## src/rtl/dram_req_scheduler.sv

```systemverilog
// Round-robin front end for the DRAM controller: one access in flight, refresh timer, urgent-refresh preemption.
// gnt one cycle after req is sampled in IDLE, addr_val one cycle later; requesters hold req until granted.
module dram_req_scheduler #(
    parameter int NUM_REQ          = 4,
    parameter int NUMBER_OF_BANKS  = 8,
    parameter int NUMBER_OF_ROWS   = 128,
    parameter int NUMBER_OF_COLS   = 8,
    parameter int REFRESH_INTERVAL = 1024,
    parameter int REFRESH_URGENT   = 64,
    localparam int BW = $clog2(NUMBER_OF_BANKS),
    localparam int RW = $clog2(NUMBER_OF_ROWS),
    localparam int CW = $clog2(NUMBER_OF_COLS),
    localparam int AW = BW + RW + CW
) (
    input  logic                  clk,
    input  logic                  rst_b,
    input  logic [NUM_REQ-1:0]    req,
    input  logic [NUM_REQ*AW-1:0] req_addr,
    output logic [NUM_REQ-1:0]    gnt,
    output logic                  addr_val,
    output logic [BW-1:0]         bank_id,
    output logic [RW-1:0]         row_id,
    output logic [CW-1:0]         col_id,
    input  logic                  access_done,
    output logic                  refresh_flag,
    input  logic                  refresh_ack,
    output logic                  refresh_miss,
    output logic                  busy
);

    localparam int PW = (NUM_REQ > 1) ? $clog2(NUM_REQ) : 1;
    localparam int TW = $clog2(REFRESH_INTERVAL);
    localparam int UW = (REFRESH_URGENT < 1) ? 1 : $clog2(REFRESH_URGENT + 1);
    localparam logic [TW-1:0] REF_RELOAD = TW'(REFRESH_INTERVAL - 1);
    localparam logic [UW-1:0] URG_MAX    = UW'(REFRESH_URGENT);
    localparam logic [PW-1:0] LAST_REQ   = PW'(NUM_REQ - 1);

    typedef enum logic [2:0] {
        S_IDLE,
        S_ISSUE,
        S_BUSY,
        S_REFRESH,
        S_PREEMPT
    } state_t;

    typedef struct packed {
        logic [BW-1:0] bank;
        logic [RW-1:0] row;
        logic [CW-1:0] col;
    } addr_t;

    state_t               state;
    state_t               state_nxt;
    logic [PW-1:0]        rr_ptr;
    logic [PW-1:0]        win;
    logic                 win_vld;
    logic                 take;
    addr_t                addr_q;
    logic [TW-1:0]        ref_cnt;
    logic                 ref_pend;
    logic                 ref_expire;
    logic                 ref_done;
    logic [UW-1:0]        urg_cnt;
    logic                 done_seen;
    logic [NUM_REQ-1:0]   gnt_d;
    logic                 addr_val_d;
    logic                 refresh_flag_d;
    logic                 busy_d;

    // Round-robin pick: first asserted req scanning upward from rr_ptr with wrap.
    always_comb begin
        int            idx;
        logic [PW-1:0] cand;
        win     = '0;
        win_vld = 1'b0;
        idx     = 0;
        cand    = '0;
        for (int i = 0; i < NUM_REQ; i++) begin
            idx = int'(rr_ptr) + i;
            if (idx >= NUM_REQ) begin
                idx = idx - NUM_REQ;
            end
            cand = PW'(idx);
            if (!win_vld && req[cand]) begin
                win_vld = 1'b1;
                win     = cand;
            end
        end
    end

    assign ref_expire = (ref_cnt == '0);
    assign ref_done   = refresh_ack && ((state == S_REFRESH) || (state == S_PREEMPT));

    // Refresh bookkeeping; a new expiry wins over an ack in the same cycle.
    always_ff @(posedge clk or posedge rst_b) begin
        if (rst_b) begin
            ref_cnt      <= REF_RELOAD;
            ref_pend     <= 1'b0;
            urg_cnt      <= '0;
            refresh_miss <= 1'b0;
        end else begin
            refresh_miss <= ref_expire && ref_pend;
            if (ref_expire) begin
                ref_cnt <= REF_RELOAD;
            end else begin
                ref_cnt <= ref_cnt - 1'b1;
            end
            if (ref_expire) begin
                ref_pend <= 1'b1;
            end else if (ref_done) begin
                ref_pend <= 1'b0;
            end
            if (!ref_pend) begin
                urg_cnt <= '0;
            end else if (urg_cnt != URG_MAX) begin
                urg_cnt <= urg_cnt + 1'b1;
            end
        end
    end

    always_ff @(posedge clk or posedge rst_b) begin
        if (rst_b) begin
            state <= S_IDLE;
        end else begin
            state <= state_nxt;
        end
    end

    always_comb begin
        state_nxt = state;
        case (state)
            S_IDLE: begin
                if (ref_pend) begin
                    state_nxt = S_REFRESH;
                end else if (win_vld) begin
                    state_nxt = S_ISSUE;
                end
            end
            S_ISSUE: state_nxt = S_BUSY;
            S_BUSY: begin
                if (access_done) begin
                    state_nxt = S_IDLE;
                end else if (ref_pend && (urg_cnt == URG_MAX)) begin
                    state_nxt = S_PREEMPT;
                end
            end
            // An access that finished while preempted goes straight back to IDLE.
            S_PREEMPT: begin
                if (refresh_ack) begin
                    state_nxt = (done_seen || access_done) ? S_IDLE : S_BUSY;
                end
            end
            S_REFRESH: begin
                if (refresh_ack) begin
                    state_nxt = S_IDLE;
                end
            end
            default: state_nxt = S_IDLE;
        endcase
    end

    always_comb begin
        take           = (state == S_IDLE) && !ref_pend && win_vld;
        gnt_d          = take ? (NUM_REQ'(1) << win) : '0;
        addr_val_d     = (state == S_ISSUE);
        refresh_flag_d = (state_nxt == S_REFRESH) || (state_nxt == S_PREEMPT);
        busy_d         = (state_nxt != S_IDLE);
    end

    always_ff @(posedge clk or posedge rst_b) begin
        if (rst_b) begin
            gnt          <= '0;
            addr_val     <= 1'b0;
            refresh_flag <= 1'b0;
            busy         <= 1'b0;
            addr_q       <= '0;
            rr_ptr       <= '0;
            done_seen    <= 1'b0;
        end else begin
            gnt          <= gnt_d;
            addr_val     <= addr_val_d;
            refresh_flag <= refresh_flag_d;
            busy         <= busy_d;
            done_seen    <= (state == S_PREEMPT) ? (done_seen || access_done) : 1'b0;
            if (take) begin
                addr_q <= addr_t'(req_addr[int'(win)*AW +: AW]);
                rr_ptr <= (win == LAST_REQ) ? '0 : win + 1'b1;
            end
        end
    end

    assign bank_id = addr_q.bank;
    assign row_id  = addr_q.row;
    assign col_id  = addr_q.col;

endmodule

```

## config.mk

```make
export PLATFORM = ihp-sg13g2
export DESIGN_NAME = dram_req_scheduler
export DESIGN_NICKNAME = d
export VERILOG_FILES = /design/src/rtl/dram_req_scheduler.sv
export SDC_FILE = /design/constraint.sdc
export NUM_CORES = 1
export LEC_CHECK = 0
export ABC_AREA = 1
export ABC_CLOCK_PERIOD_IN_PS = 1600
export BUFFER_PORTS_ARGS = -buffer_cell sg13g2_buf_2
export CAP_MARGIN = 20
export CORE_MARGIN = 22
export CORE_UTILIZATION = 30
export CTS_BUF_LIST = sg13g2_buf_4 sg13g2_buf_8
export DETAILED_ROUTE_END_ITERATION = 12
export PLACE_DENSITY = 0.62
export SETUP_SLACK_MARGIN = 0.5
export SLEW_MARGIN = 5
export SYNTH_ARGS = -nofsm -noshare
export SYNTH_HDL_FRONTEND = slang
export SYNTH_SLANG_ARGS = --single-unit
```

## constraint.sdc

```tcl
create_clock -name clk -period 1.6 [get_ports clk]
set_input_delay 0.24 -clock clk [delete_from_list [all_inputs] [get_ports clk]]
set_output_delay 0.24 -clock clk [all_outputs]
set_load 0.005 [all_outputs]
```

* Word level (Yosys, flattened, before mapping)
Cells that the tools add are included.
** Storage, ports and cells
- Flip-flop bits (word level) :: 45
- Input port bits :: 60
- Output and inout bits :: 21
** Cells by class
- Add/subtract/negate cells :: 10
- Multiply operators :: 1
- $lt $le $gt $ge :: 8
- Eq/ne operators :: 10
- Shifts and indexed selects :: 2
- Muxes and demuxes :: 36
- Reductions and logical operators :: 19
** Operator list (number)
- variable part select 52 x 7 -> 13 bit :: 1
- 2-to-1 mux 2 bit :: 10
- 2-to-1 mux 3 bit :: 6
- case mux 3 bit (5 select lines) :: 1
- 2-to-1 mux 7 bit :: 2
- less-than comparator 2 x 3 -> 1 bit (second input constant) :: 4
- 2-to-1 mux 1 bit :: 11
- zero test 10 bit :: 1
- 2-to-1 mux 10 bit :: 1
- subtractor 10 x 1 -> 10 bit (second input constant) :: 1
- equality test 3 x 2 -> 1 bit (second input constant) :: 3
- >= comparator 3 bit (second input constant) :: 3
- binary-select mux 1 bit (select 2 bit) :: 4
- logical AND 1 bit :: 8
- subtractor 2 x 1 -> 2 bit (second input constant) :: 4
- adder 7 x 1 -> 7 bit (second input constant) :: 1
- equality test 7 bit (second input constant) :: 1
- inequality test 7 bit (second input constant) :: 1
- adder 2 x 2 -> 3 bit (second input constant) :: 2
- equality test 3 bit (second input constant) :: 2
- multiplier 2 x 4 -> 6 bit (second input constant) :: 1
- zero test 1 bit :: 4
- 2-to-1 mux 4 bit :: 1
- left shift 1 x 2 -> 4 bit (first input constant) :: 1
- 10 further kinds :: 12

* Logic depth before layout (Yosys ltp)
Gate-level depths: netlist of run 1.
- Word-level depth :: 19
- Gate-level depth with buffers :: 15
- Mapped depth without buffers :: 13

* Worst setup path after synthesis of run 1
OpenSTA, ideal clock, no wires.
- Path type :: register -> register
- Start :: reg rr_ptr[0]
- End :: reg addr_q, in the netlist bank_id[1]
- Arrival :: 1152 ps
- Path slack :: 328 ps
- Cell stages (with the launch flop) :: 11
- Path buffers :: 2
- Period minus slack after synthesis :: 1272 ps
- Cells stage by stage :: dfrbpq_1 buf_8 xnor2_1 nor2_2 a21oi_1 nand3_1 nor2_2 buf_8 a21oi_1 nor2b_1 nor2_1
** Between the ends
- Cells in the longest elaborated chain, start to end :: 16
- Elaborated cells between the ends (all ways) :: 40
- Those cells by class :: 7 x add/sub; 1 x mul; 4 x order compare; 1 x shift; 20 x mux; 7 x reduce/logical
** Ends and longest elaborated chain
- from (decl) :: RTL line 54 : logic [PW-1:0] rr_ptr;
- from (signal assigned) :: RTL line 187 : rr_ptr <= (win == LAST_REQ) ? '0 : win + 1'b1;
- parallel branches: the longest is 16 deep, another holds adder 2 x 1 -> 3 bit
- to (signal assigned) :: RTL line 186 : addr_q <= addr_t'(req_addr[int'(win)*AW +: AW]);
- to (decl) :: RTL line 58 : addr_t addr_q;
Several ways; the timed one is not identified. The select of a mux whose other input is x is not followed.
A chain may end at the register's enable or synchronous reset.

* Final worst setup path of run 1
- Start :: reg rr_ptr[0]
- End :: reg rr_ptr[1]
** Between the ends
- Cells in the longest elaborated chain, start to end :: 16
- Elaborated cells between the ends (all ways) :: 41
- Those cells by class :: 8 x add/sub; 4 x order compare; 1 x eq/ne; 21 x mux; 7 x reduce/logical
** Ends and longest elaborated chain
- parallel branches: the longest is 16 deep, another holds adder 2 x 1 -> 3 bit
Several ways; the timed one is not identified. The select of a mux whose other input is x is not followed.

==> impl_summary.md, run 1 <==
Detailed routing
After detailed routing, the total wire length is 10,900 microns. The number of detailed-routing iterations run before antenna repair is 4. Dividing the detail-routed wire length by the instance count gives 23.9 microns. The via count of the routed design is 2,458. In the routed design, unresolved DRC markers number 0. The mean number of vias per cell is 5.40. The detailed router's first-iteration violation count is 112. The count of antenna-violating nets left after detailed routing is 0.

Clocking
The cell sitting at the root of the clock tree is a sg13g2_buf_4. The CTS buffer count is 9. The number of clock sinks seen by CTS is 45. The H-tree depth is 3.

Clock-pin slew was measured on the worst setup and hold paths at 0.05 ns. The clock insertion delay at the later pin of the skew report is 0.23 ns. The longest clock path from root to sink contains 2 buffers. After clock tree synthesis, the flow added hold-fix buffers numbering 0. TritonCTS built the clock tree.

Global route
Entering global routing, the biggest net connects 9 pins. In the global route stage, overall resource usage came out at 0.0514. The number of global-route vias before repair is 2,560. The initial antenna violation count is 0. The first global-routing pass estimated 16,300 microns of wire. Summed over all layers, the global routing overflow is 0.

Timing
Across the routed clock network, the largest skew measured is 0.00774 ns. Setup repair after global routing could not meet its margin everywhere. The worst-case hold slack is 0.217 ns. The part of the cycle the worst path needs is 0.902.

The setup TNS after final layout is 0 ns. The number of max-slew violations in the final report was 0. The final critical delay including setup and external delays is 1.44 ns. The number of hold violations in the final report is 0. Setup violations remaining at the end of the flow were counted as 0. The worst-margin pin slew is 0.217 ns. Static timing analysis puts the maximum clock frequency at 693 MHz. The worst max-slew margin expressed relative to the limit is 0.913. The max-fanout violation count came to 0.

Yosys
The netlist area before placement is 4530 sq um. The most common cell in the netlist is sg13g2_nand2_1. Among all flip-flop cells after synthesis, the most frequent one is sg13g2_dfrbpq_1. The count of state elements after synthesis is 45. In this run, distinct cell masters in the synthesized netlist total 26. The commonest cells after synthesis are sg13g2_nand2_1, sg13g2_dfrbpq_1, sg13g2_nand3_1. The number of nets handed over by synthesis was 375. The cell type with the largest total area after synthesis is sg13g2_dfrbpq_1. In the post-synthesis netlist, the biggest area contributors are sg13g2_dfrbpq_1, sg13g2_nand2_1, sg13g2_nand3_1.

The share of synthesized area in the top cell type comes to 0.486. The count of yosys warnings during synthesis is 1. Of the synthesized area, sequential elements account for 0.486. The per-instance average area after synthesis is 14.4 sq um.

The synthesized instance count is 315.

Worst setup path
The worst setup slack for register-to-register paths is 0.16 ns. The required time at the worst-slack endpoint is 1.71 ns. Traced cell by cell, the critical path runs through buf_2 > xor2_1 > nor2_2 > nor2_2 > nand2_2 > nand3_1 > buf_1 > buf_2 > buf_1 > buf_1 > buf_2 > a21oi_2 > o21ai_1 > o21ai_1. The logic depth of the worst register-to-register path is 14. The maximum cell stage delay along the critical path is 0.23 ns. The origin of the critical flop-to-flop path is rr_ptr[0]. For the worst setup path, the data arrival time is 1.56 ns.

The cell with the largest stage delay on the worst path is sg13g2_dfrbpq_2. In this design, the largest share of critical-path delay is due to buffers and inverters. Along the worst path, the maximum fanout reaches 4. The critical path contains buffers and inverters numbering 6 combined.

The endpoint kind of the worst setup timing path is a flip-flop. The worst setup path is launched from a flip-flop. The worst register-to-register path ends at rr_ptr[1]. The kind of critical path is reg -> reg. Tracing the worst setup path back leads to its startpoint at rr_ptr[0].

Pwr
For this design the static power due to leakage is 574 nW. The design draws 5.94 mW. The power density relative to cell area is 959 nW/um^2. The peak supply drop is 15.0 mV.

Floorplanning
In this run the count of I/O pins placed on the die edge is 81. The width of the chip is 167 microns. The die span in y is 167 microns. Across the placement rows, the number of tap cells is 0. The initial standard-cell utilization of the core is 0.306. The core box area is 14,800 sq um.

The floorplan step defined a die boundary enclosing 27,900 sq um. The floorplan has 32 rows.

Flow run
The tool flagged a number of max-cap violations equal to 0.

Place
Counting tap cells, the placed design contains a total of 411 instances. Summed over all nets, the half-perimeter wirelength after detailed placement is 8280 microns. The count of input and output buffers is 80. Routability-driven placement finished with a final weighted congestion of 0.592.

Final layout
Registers take 2210 sq um. After the flow finishes, the layout carries non-filler instances totaling 455. The number of diodes added for antenna fixing is 0.

The number of nets in the finished design is 510. After filler insertion, the fill cell instance count of the layout stands at 930. Relative to the synthesized area, the layout overhead comes to 36.7%. In the final layout, the multi-input gates occupy 2280 sq um. The share of layout cells above drive strength 1 is 0.426.

Hold path
In this run the most critical hold path is launched from access_done. The instance count along the most critical hold path is 3. The min-delay analysis places its worst path in the category in -> reg. The worst min-delay path endpoint is done_seen.

Status
The run finished with clean final reports.
## worst min-delay path: stages
cell	delay, ns
sg13g2_buf_2	0.07
sg13g2_nor2_1	0.06
sg13g2_nor2_1	0.04
## metal layers
metal,wire length (microns),global-route usage
Metal2,5540,0.119
Metal3,5070,0.0897
Metal5,6,0
Metal4,283,0
## how the worst max path moves through the flow
stage / end / cells after the start
floorplan: row_id[1] / 13
global placement: col_id[0] / 14
detailed placement: bank_id[1] / 14
CTS: row_id[0] / 13
global route: rr_ptr[1] / 14
finish: rr_ptr[1] / 14
## stage by stage
| stage | util | area [sq um] | setup WS (ns) |
|---|---|---|---|
| final | 0.419 | 6200 | 0.156 |
| after CTS | 0.404 | 5970 | 0.210 |
| after global placement | 0.365 | 5400 | 0.0435 |
| after global routing | 0.419 | 6200 | 0.0413 |
| after floorplan | - | 4610 | 0.372 |
| after detailed placement | 0.365 | 5410 | 0.0169 |
## cell type report
cell class,count,share of cell area
multi-input cells,232,0.368
flip-flops and latches,45,0.357
repair buffers,134,0.221
inverters,28,0.0269
clock buffers,9,0.0211
clock inverters,7,0.00615
## sequential cells by signal (all words and copies together), names as in the netlist, 2 cells and up
signal,cells
ref_cnt,10
row_id,7
urg_cnt,7
gnt,4
bank_id,3
col_id,3
state,3
rr_ptr,2
## cells in the final DEF, fill, tap and decap left out, types with 9 or more instances in the layout
cell,netlist,routed
sg13g2_buf_4,2,10
sg13g2_nor2b_1,28,20
sg13g2_dfrbpq_1,45,41
sg13g2_inv_1,26,29
sg13g2_nor2_1,32,21
sg13g2_buf_8,3,11
sg13g2_buf_2,3,95
sg13g2_buf_1,2,26
sg13g2_nor2_2,4,15
sg13g2_nor2b_2,2,10
sg13g2_nand2_1,63,35
sg13g2_nand3_1,38,38
sg13g2_nor3_2,1,9
sg13g2_nor3_1,17,9
sg13g2_nand2_2,1,29
## cells by family after synthesis
kind of cell / after synthesis / share of synthesized area
AO/OA/AOI/OAI: 20 / 0.0408
flip-flops: 45 / 0.486
buffers and inverters: 38 / 0.0656
AND/OR/NAND/NOR: 201 / 0.372
XOR/XNOR: 11 / 0.0352
## where the power goes
| part | internal [mW] | total (mW) | switching (mW) |
|---|---|---|---|
| combinational | 1.73 | 3.42 | 1.68 |
| sequential | 1.94 | 2.05 | 0.109 |
| clock | 0.220 | 0.475 | 0.254 |
| total | 3.90 | 5.94 | 2.05 |
## what timing repair did
action | in CTS | in global routing
pin swaps | 14 | 14
resized for setup | 51 | 32
setup buffers | 21 | 7
endpoints found under the setup margin | 22 | 22
No activity file was read; power rests on OpenSTA's default activity.
==> run 2, diff against run 1 <==
--- a/config.mk
+++ b/config.mk
@@ -14,8 +14,9 @@
 export CTS_BUF_LIST = sg13g2_buf_4 sg13g2_buf_8
 export DETAILED_ROUTE_END_ITERATION = 12
 export PLACE_DENSITY = 0.62
+export RECOVER_POWER = 25
 export SETUP_SLACK_MARGIN = 0.5
-export SLEW_MARGIN = 5
+export SLEW_MARGIN = 20
 export SYNTH_ARGS = -nofsm -noshare
 export SYNTH_HDL_FRONTEND = slang
 export SYNTH_SLANG_ARGS = --single-unit
==> impl_summary.md, run 2 (synthesis results as in run 1) <==
Status
The run finished with clean final reports.

Final layout
Once layout is complete, the cells apart from fillers number 455. The area growth from synthesis to final layout is 36.5%. The most common library cell in the layout ignoring fill and taps is sg13g2_buf_2. The area used by multi-input combinational logic is 2280 sq um. The number of diodes added for antenna fixing is 0. More flip-flops sit in one register than any other, and that register is ref_cnt. The register with the most flip-flops in the layout has 10 of them. Of the cells placed in the final design, the portion with a size suffix greater than 1 is 0.418. The number of nets in the finished design is 510. In the layout the commonest cells are sg13g2_buf_2, sg13g2_dfrbpq_1, sg13g2_nand3_1. The flip-flop and latch area is 2210 sq um.

The count of filler cells inserted in the layout is 932.

Detailed routing
The routed layout has 2,456 vias. After detailed routing, the average wire length per cell comes to 23.9 microns. The first detailed-routing pass took 4 iterations. After the first detailed-routing iteration, the DRC count stood at 112. The routed wire length is 10,900 microns.

The count of antenna-violating nets left after detailed routing is 0. Detailed routing placed a total of 5070 microns of wire on Metal3. In the routed layout, each cell is associated on average with a via count of 5.40. In the detailed route, the total length drawn on Metal4 is 283 microns. After detailed routing, the number of remaining DRC violations is 0. For this block, wires on Metal2 add up to 5530 microns.

Pwr
Summed over all cells, the static leakage comes to 574 nW. The peak supply drop is 15.0 mV. Dividing total power by cell area gives a power density of 960 nW/um^2.

Global route
Entering global routing, the biggest net connects 9 pins. The number of global-route vias before repair is 2,560. The sum of overflow across all layers after global routing is 0. The initial antenna violation count is 0. The global routing usage summed across all routing layers is 0.0514. The global-route wire length before repair is 16,300 microns.

Timing
The final setup skew is 0.00774 ns. The number of max-slew violations in the final report is 0. Setup repair after global routing could not meet its margin everywhere. The final critical delay including setup and external delays is 1.44 ns. The max-fanout violation count is 0. The part of the cycle the worst path needs is 0.902. The worst-margin pin slew is 0.226 ns. Setup violations remaining at the end of the flow were counted as 0. Headroom to the max-slew limit came out at 0.910.

For the final routed database, the setup TNS stands at 0 ns. The number of hold violations in the final report is 0. For this run, the top clock speed supported by timing is 693 MHz.

Clocking
In this run, CTS created clock tree buffers numbering 9. The clock transition at the registers of the reported paths is 0.05 ns. The H-tree depth is 3. The number of hold-repair buffers added at the cts stage is 0.

The clock tree from TritonCTS is built. Counting every sink on the clock net gives 45. The buffer levels on the longest clock path is 2. The library cell used as clock root buffer is sg13g2_buf_4. The clock insertion delay at the later pin of the skew report is 0.23 ns.

Worst setup path
The kind of critical path is reg -> reg. At the worst endpoint, the required time is 1.71 ns. Of all nets on the critical path, the largest fanout is 4. The worst setup path is launched from a flip-flop. The arrival time of data at the critical path endpoint is 1.56 ns. The endpoint kind of the worst setup timing path is a flip-flop.

Place
The count of input and output buffers is 80. The placer's final routability congestion estimate is 0.592. Summed over all nets, the half-perimeter wirelength after detailed placement is 8280 microns. Counting tap cells, the placed design contains a total of 411 instances.

Floorplanning
The area of the die is 27,900 sq um. The tap cell count is 0. The core box area is 14,800 sq um. The die is 167 microns wide. In this run the count of I/O pins placed on the die edge is 81. For this configuration, the core starts out at a cell density of 0.306.

The die span in y is 167 microns. The floorplan has 32 rows.

Hold path
The tightest min-delay check is of the in -> reg type.

Flow run
Max-cap violations in this run came to 0.
## run 2: final timing paths
kind	from	end	slack, ns	cells past startpoint
setup / recovery	rr_ptr[0]	rr_ptr[1]	0.16	14
max in group asynchronous	rst_b	row_id[6]	0.79	4
setup reg to reg	rr_ptr[0]	rr_ptr[1]	0.16	14
hold / removal	access_done	done_seen	0.22	3
hold reg to reg	ref_cnt[1]	ref_cnt[1]	0.27	1
min in group asynchronous	rst_b	ref_cnt[5]	0.32	2
## run 2: final cells by class
cell class              count  area share
repair buffers            134       0.221
clock buffers               9      0.0211
clock inverters             7     0.00615
flip-flops and latches     45       0.357
inverters                  28      0.0267
multi-input cells         232       0.368
## run 2: timing repair
| item | CTS | global route |
|---|---|---|
| setup buffers | 21 | 7 |
| gates resized for setup | 51 | 32 |
| setup endpoints to repair | 22 | 22 |
| pin swaps | 14 | 14 |
## run 2: metal layers
layer,GRT usage,up-vias,part of all wire
Metal2,0.119,1072,0.51
Metal3,0.0897,55,0.47
Metal4,0,2,0.026
Metal5,0,-,0.00055
Metal1,-,1327,-
## run 2: report_power, final
part	switching [mW]	total [mW]	internal, mW
sequential	0.109	2.05	1.94
clock	0.254	0.475	0.220
combinational	1.68	3.42	1.73
## run 2: worst max-delay path: stages, from the launching register on
cell             delay (ns)
sg13g2_dfrbpq_2        0.23
sg13g2_buf_2           0.10
sg13g2_xor2_1          0.15
sg13g2_nor2_2          0.06
sg13g2_nor2_2          0.08
sg13g2_nand2_2         0.05
sg13g2_nand3_1         0.07
sg13g2_buf_1           0.08
sg13g2_buf_2           0.07
sg13g2_buf_1           0.06
sg13g2_buf_1           0.07
sg13g2_buf_2           0.07
sg13g2_a21oi_2         0.06
sg13g2_o21ai_1         0.12
sg13g2_o21ai_1         0.06
## run 2: through the flow
| step | power [mW] | cell area [sq um] | setup slack, ns | util | hold WS (ns) |
|---|---|---|---|---|---|
| floorplan | 3.76 | 4610 | 0.372 | - | 0.256 |
| global placement | 4.33 | 5400 | 0.0435 | 0.365 | 0.267 |
| detailed placement | 4.37 | 5410 | 0.0169 | 0.365 | 0.272 |
| CTS | 5.50 | 5970 | 0.210 | 0.404 | 0.200 |
| global route | 6.30 | 6190 | 0.0413 | 0.418 | 0.190 |
| finish | 5.94 | 6190 | 0.156 | 0.418 | 0.217 |
==> run 3, diff against run 2 <==
--- a/config.mk
+++ b/config.mk
@@ -9,6 +9,7 @@
 export ABC_CLOCK_PERIOD_IN_PS = 1600
 export BUFFER_PORTS_ARGS = -buffer_cell sg13g2_buf_2
 export CAP_MARGIN = 20
+export CORE_ASPECT_RATIO = 1.1
 export CORE_MARGIN = 22
 export CORE_UTILIZATION = 30
 export CTS_BUF_LIST = sg13g2_buf_4 sg13g2_buf_8
==> impl_summary.md, run 3 (synthesis results as in run 1) <==
Worst setup path
Together, buffers and inverters on the worst path number 3. Counting cells, the worst reg-to-reg path comes to 14. The endpoint kind of the worst setup timing path is a flip-flop. In this run the register-to-register setup slack is 0.08 ns. The kind of critical path is reg -> reg.

The largest fanout on the critical path is 8. STA puts the critical path data arrival time at 1.64 ns. Counting buffers and inverters, the worst setup path is 14 cells deep.

At the worst endpoint, the required time is 1.71 ns. The largest single stage delay on the critical path is 0.22 ns. Traced cell by cell, the critical path runs through buf_8 > nor2_2 > inv_1 > nand2_1 > nand2_2 > nor2_1 > nand2_2 > nand3_1 > nand2_2 > nor2_2 > buf_8 > a21oi_2 > nor2b_1 > nor2_1. By instance count, the cell type seen most on the critical path is sg13g2_nand2_2. The slowest stage of the critical path is the sg13g2_dfrbpq_2 cell. The worst setup path is launched from a flip-flop. In this design, the largest share of critical-path delay is due to simple AND/OR/NAND/NOR gates.

Floorplanning
The area of the die is 27,900 sq um. The site row count is 33. For this floorplan the total number of well-tap instances is 0. The number of placed I/O pins is 81.

The initial utilization of the core area, before any placement, comes to 0.310. The floorplan step set the die width to 161 microns. The core box area is 14,600 sq um. Measured along the y axis, the die boundary spans 173 microns.

Final layout
Compared with the post-synthesis result, the final layout area differs by 33.1%. The register ranked first by flip-flop count is ref_cnt. Leaving out fill and tap cells, the most frequent cells in the layout are sg13g2_buf_2, sg13g2_dfrbpq_1, sg13g2_nand2_1. After the last flow step, the layout net total stands at 499.

The register with the most flip-flops in the layout has 10 of them. Fill cells in the final layout number 955. Once layout is complete, the utilization of the core stands at 0.413. In the final layout, the share of cells above drive strength 1 is 0.396. The most common library cell in the layout ignoring fill and taps is sg13g2_buf_2.

The count of cells in the finished layout, fillers not included, comes to 444. 0 antenna diodes ended up in the layout.

Place
The count of input and output buffers is 80. The placer's final routability congestion estimate is 0.603. The number of placed instances, taps included, is 410. After legalization and detailed placement, the total HPWL measured 8300 microns.

Status
The run finished with clean final reports.

Detailed routing
The detailed router finished its first iteration with 74 violations. The post-route DRC violation count is 0. The Metal3 wirelength from detailed routing is 5040 microns. The average wire per cell in the routed design is 23.9 microns. The via count of the routed design is 2,401. For this block, the routed nets add up to 10,600 microns of wire.

The Metal2 wire length is 5410 microns. The count of antenna-violating nets left after detailed routing is 0. The number of detailed-routing iterations run before antenna repair is 4. After detailed routing, the Metal4 layer carries 181 microns of wire. The mean number of vias per cell is 5.41.

Timing
The worst-margin pin slew is 0.236 ns. The worst-case hold slack is 0.213 ns. The final critical delay including setup and external delays is 1.52 ns. The worst max-slew margin expressed relative to the limit is 0.906. Setup repair after global routing could not meet its margin everywhere.

The highest clock rate is 656 MHz. In the finished design, the share of the clock period the worst path needs comes to 0.952. Clock skew on the completed layout was measured at 0.0103 ns. The number of max-slew violations in the final report came to 0.

The max-fanout violation count was 0. The count of final setup violators is 0. The number of hold violations in the final report came to 0.

Hold path
The type of the tightest min-delay check is in -> reg. The instance count along the most critical hold path is 3.

Pwr
IR analysis of the VDD net gives a maximum drop of 12.8 mV. For this design the ratio of total power to cell area is 934 nW/um^2. The analysis attributes to cell leakage a power of 564 nW.

Clocking
The tree is rooted in a sg13g2_buf_4. Clock-pin slew was measured on the worst setup and hold paths at 0.05 ns. No sink is reached through more buffers than the 2 on the longest clock path.

The clock drives 45 sinks. For this design, the CTS-stage hold fixing added 0 buffers. The CTS buffer count is 9. The clock insertion delay at the later pin of the skew report is 0.23 ns. The H-tree generated during clock tree synthesis spans 3 levels. The clock tree from TritonCTS is built.

Global route
Entering global routing, the biggest net connects 9 pins. The first global-routing pass estimated 16,300 microns of wire. For this run, global-route usage on Metal4 was measured as 0.000803. The initial antenna violation count is 0. In this run the most used layer during global routing was Metal2.

The sum of overflow across all layers after global routing is 0. The global routing usage summed across all routing layers is 0.0519. The Metal3 routing resource usage after global routing is 0.0897. In the global route stage, Metal2 resource usage came out at 0.120. The number of global-route vias before repair was 2,633.

Flow run
Max-cap violations in this run came to 0.
## run 3: changes by cell type in the layout (fill, tap and decap cells not counted), sizes merged
cell / previous run / this run
buf: 143 / 132
## run 3: per-layer routing
metal   share of wire  vias to the layer above
Metal1              -                     1301
Metal3           0.47                       36
Metal2           0.51                     1064
Metal4          0.017                        0
Metal5              0                        -
## run 3: layout make-up
class	count	area [sq um]	share of cell area
Multi-Input combinational cell	232	2270	0.377
Sequential cell	45	2210	0.366
Inverter	28	163	0.0271
Timing Repair Buffer	123	1220	0.203
Clock buffer	9	131	0.0217
Clock inverter	7	38.1	0.00632
## run 3: final timing paths
check                       startpoint         end
max                          rr_ptr[0]  bank_id[2]
max in group asynchronous        rst_b  ref_cnt[7]
min                        access_done   done_seen
max reg2reg                  rr_ptr[0]  bank_id[2]
min reg2reg                 ref_cnt[0]  ref_cnt[0]
min in group asynchronous        rst_b  bank_id[0]
## run 3: report_power, final
group          total, mW  internal [mW]  switching, mW
Sequential          2.04           1.94          0.107
Clock              0.479          0.220          0.258
Combinational       3.11           1.50           1.61
Total               5.63           3.66           1.97
## run 3: worst register-to-register path: stages, from the launching register on
cell	delay, ns
sg13g2_dfrbpq_2	0.22
sg13g2_buf_8	0.10
sg13g2_nor2_2	0.08
sg13g2_inv_1	0.04
sg13g2_nand2_1	0.04
sg13g2_nand2_2	0.07
sg13g2_nor2_1	0.11
sg13g2_nand2_2	0.07
sg13g2_nand3_1	0.07
sg13g2_nand2_2	0.12
sg13g2_nor2_2	0.17
sg13g2_buf_8	0.14
sg13g2_a21oi_2	0.05
sg13g2_nor2b_1	0.08
sg13g2_nor2_1	0.05
## run 3: repair_timing
action / CTS / global route
resized for setup: 34 / 31
setup endpoints to repair: 22 / 23
pin swaps: 9 / 12
setup buffers: 12 / 6
cloned: 0 / 0
## run 3: per-stage QoR
step                instance area (sq um)  TNS [ns]  power, mW  worst slack [ns]
floorplan                            4610         0       3.76             0.372
global placement                     5430         0       4.39             0.139
detailed placement                   5430         0       4.43            0.0951
CTS                                  5850         0       5.29             0.174
global route                         6030    -0.202       6.01           -0.0324
finish                               6030         0       5.63            0.0761
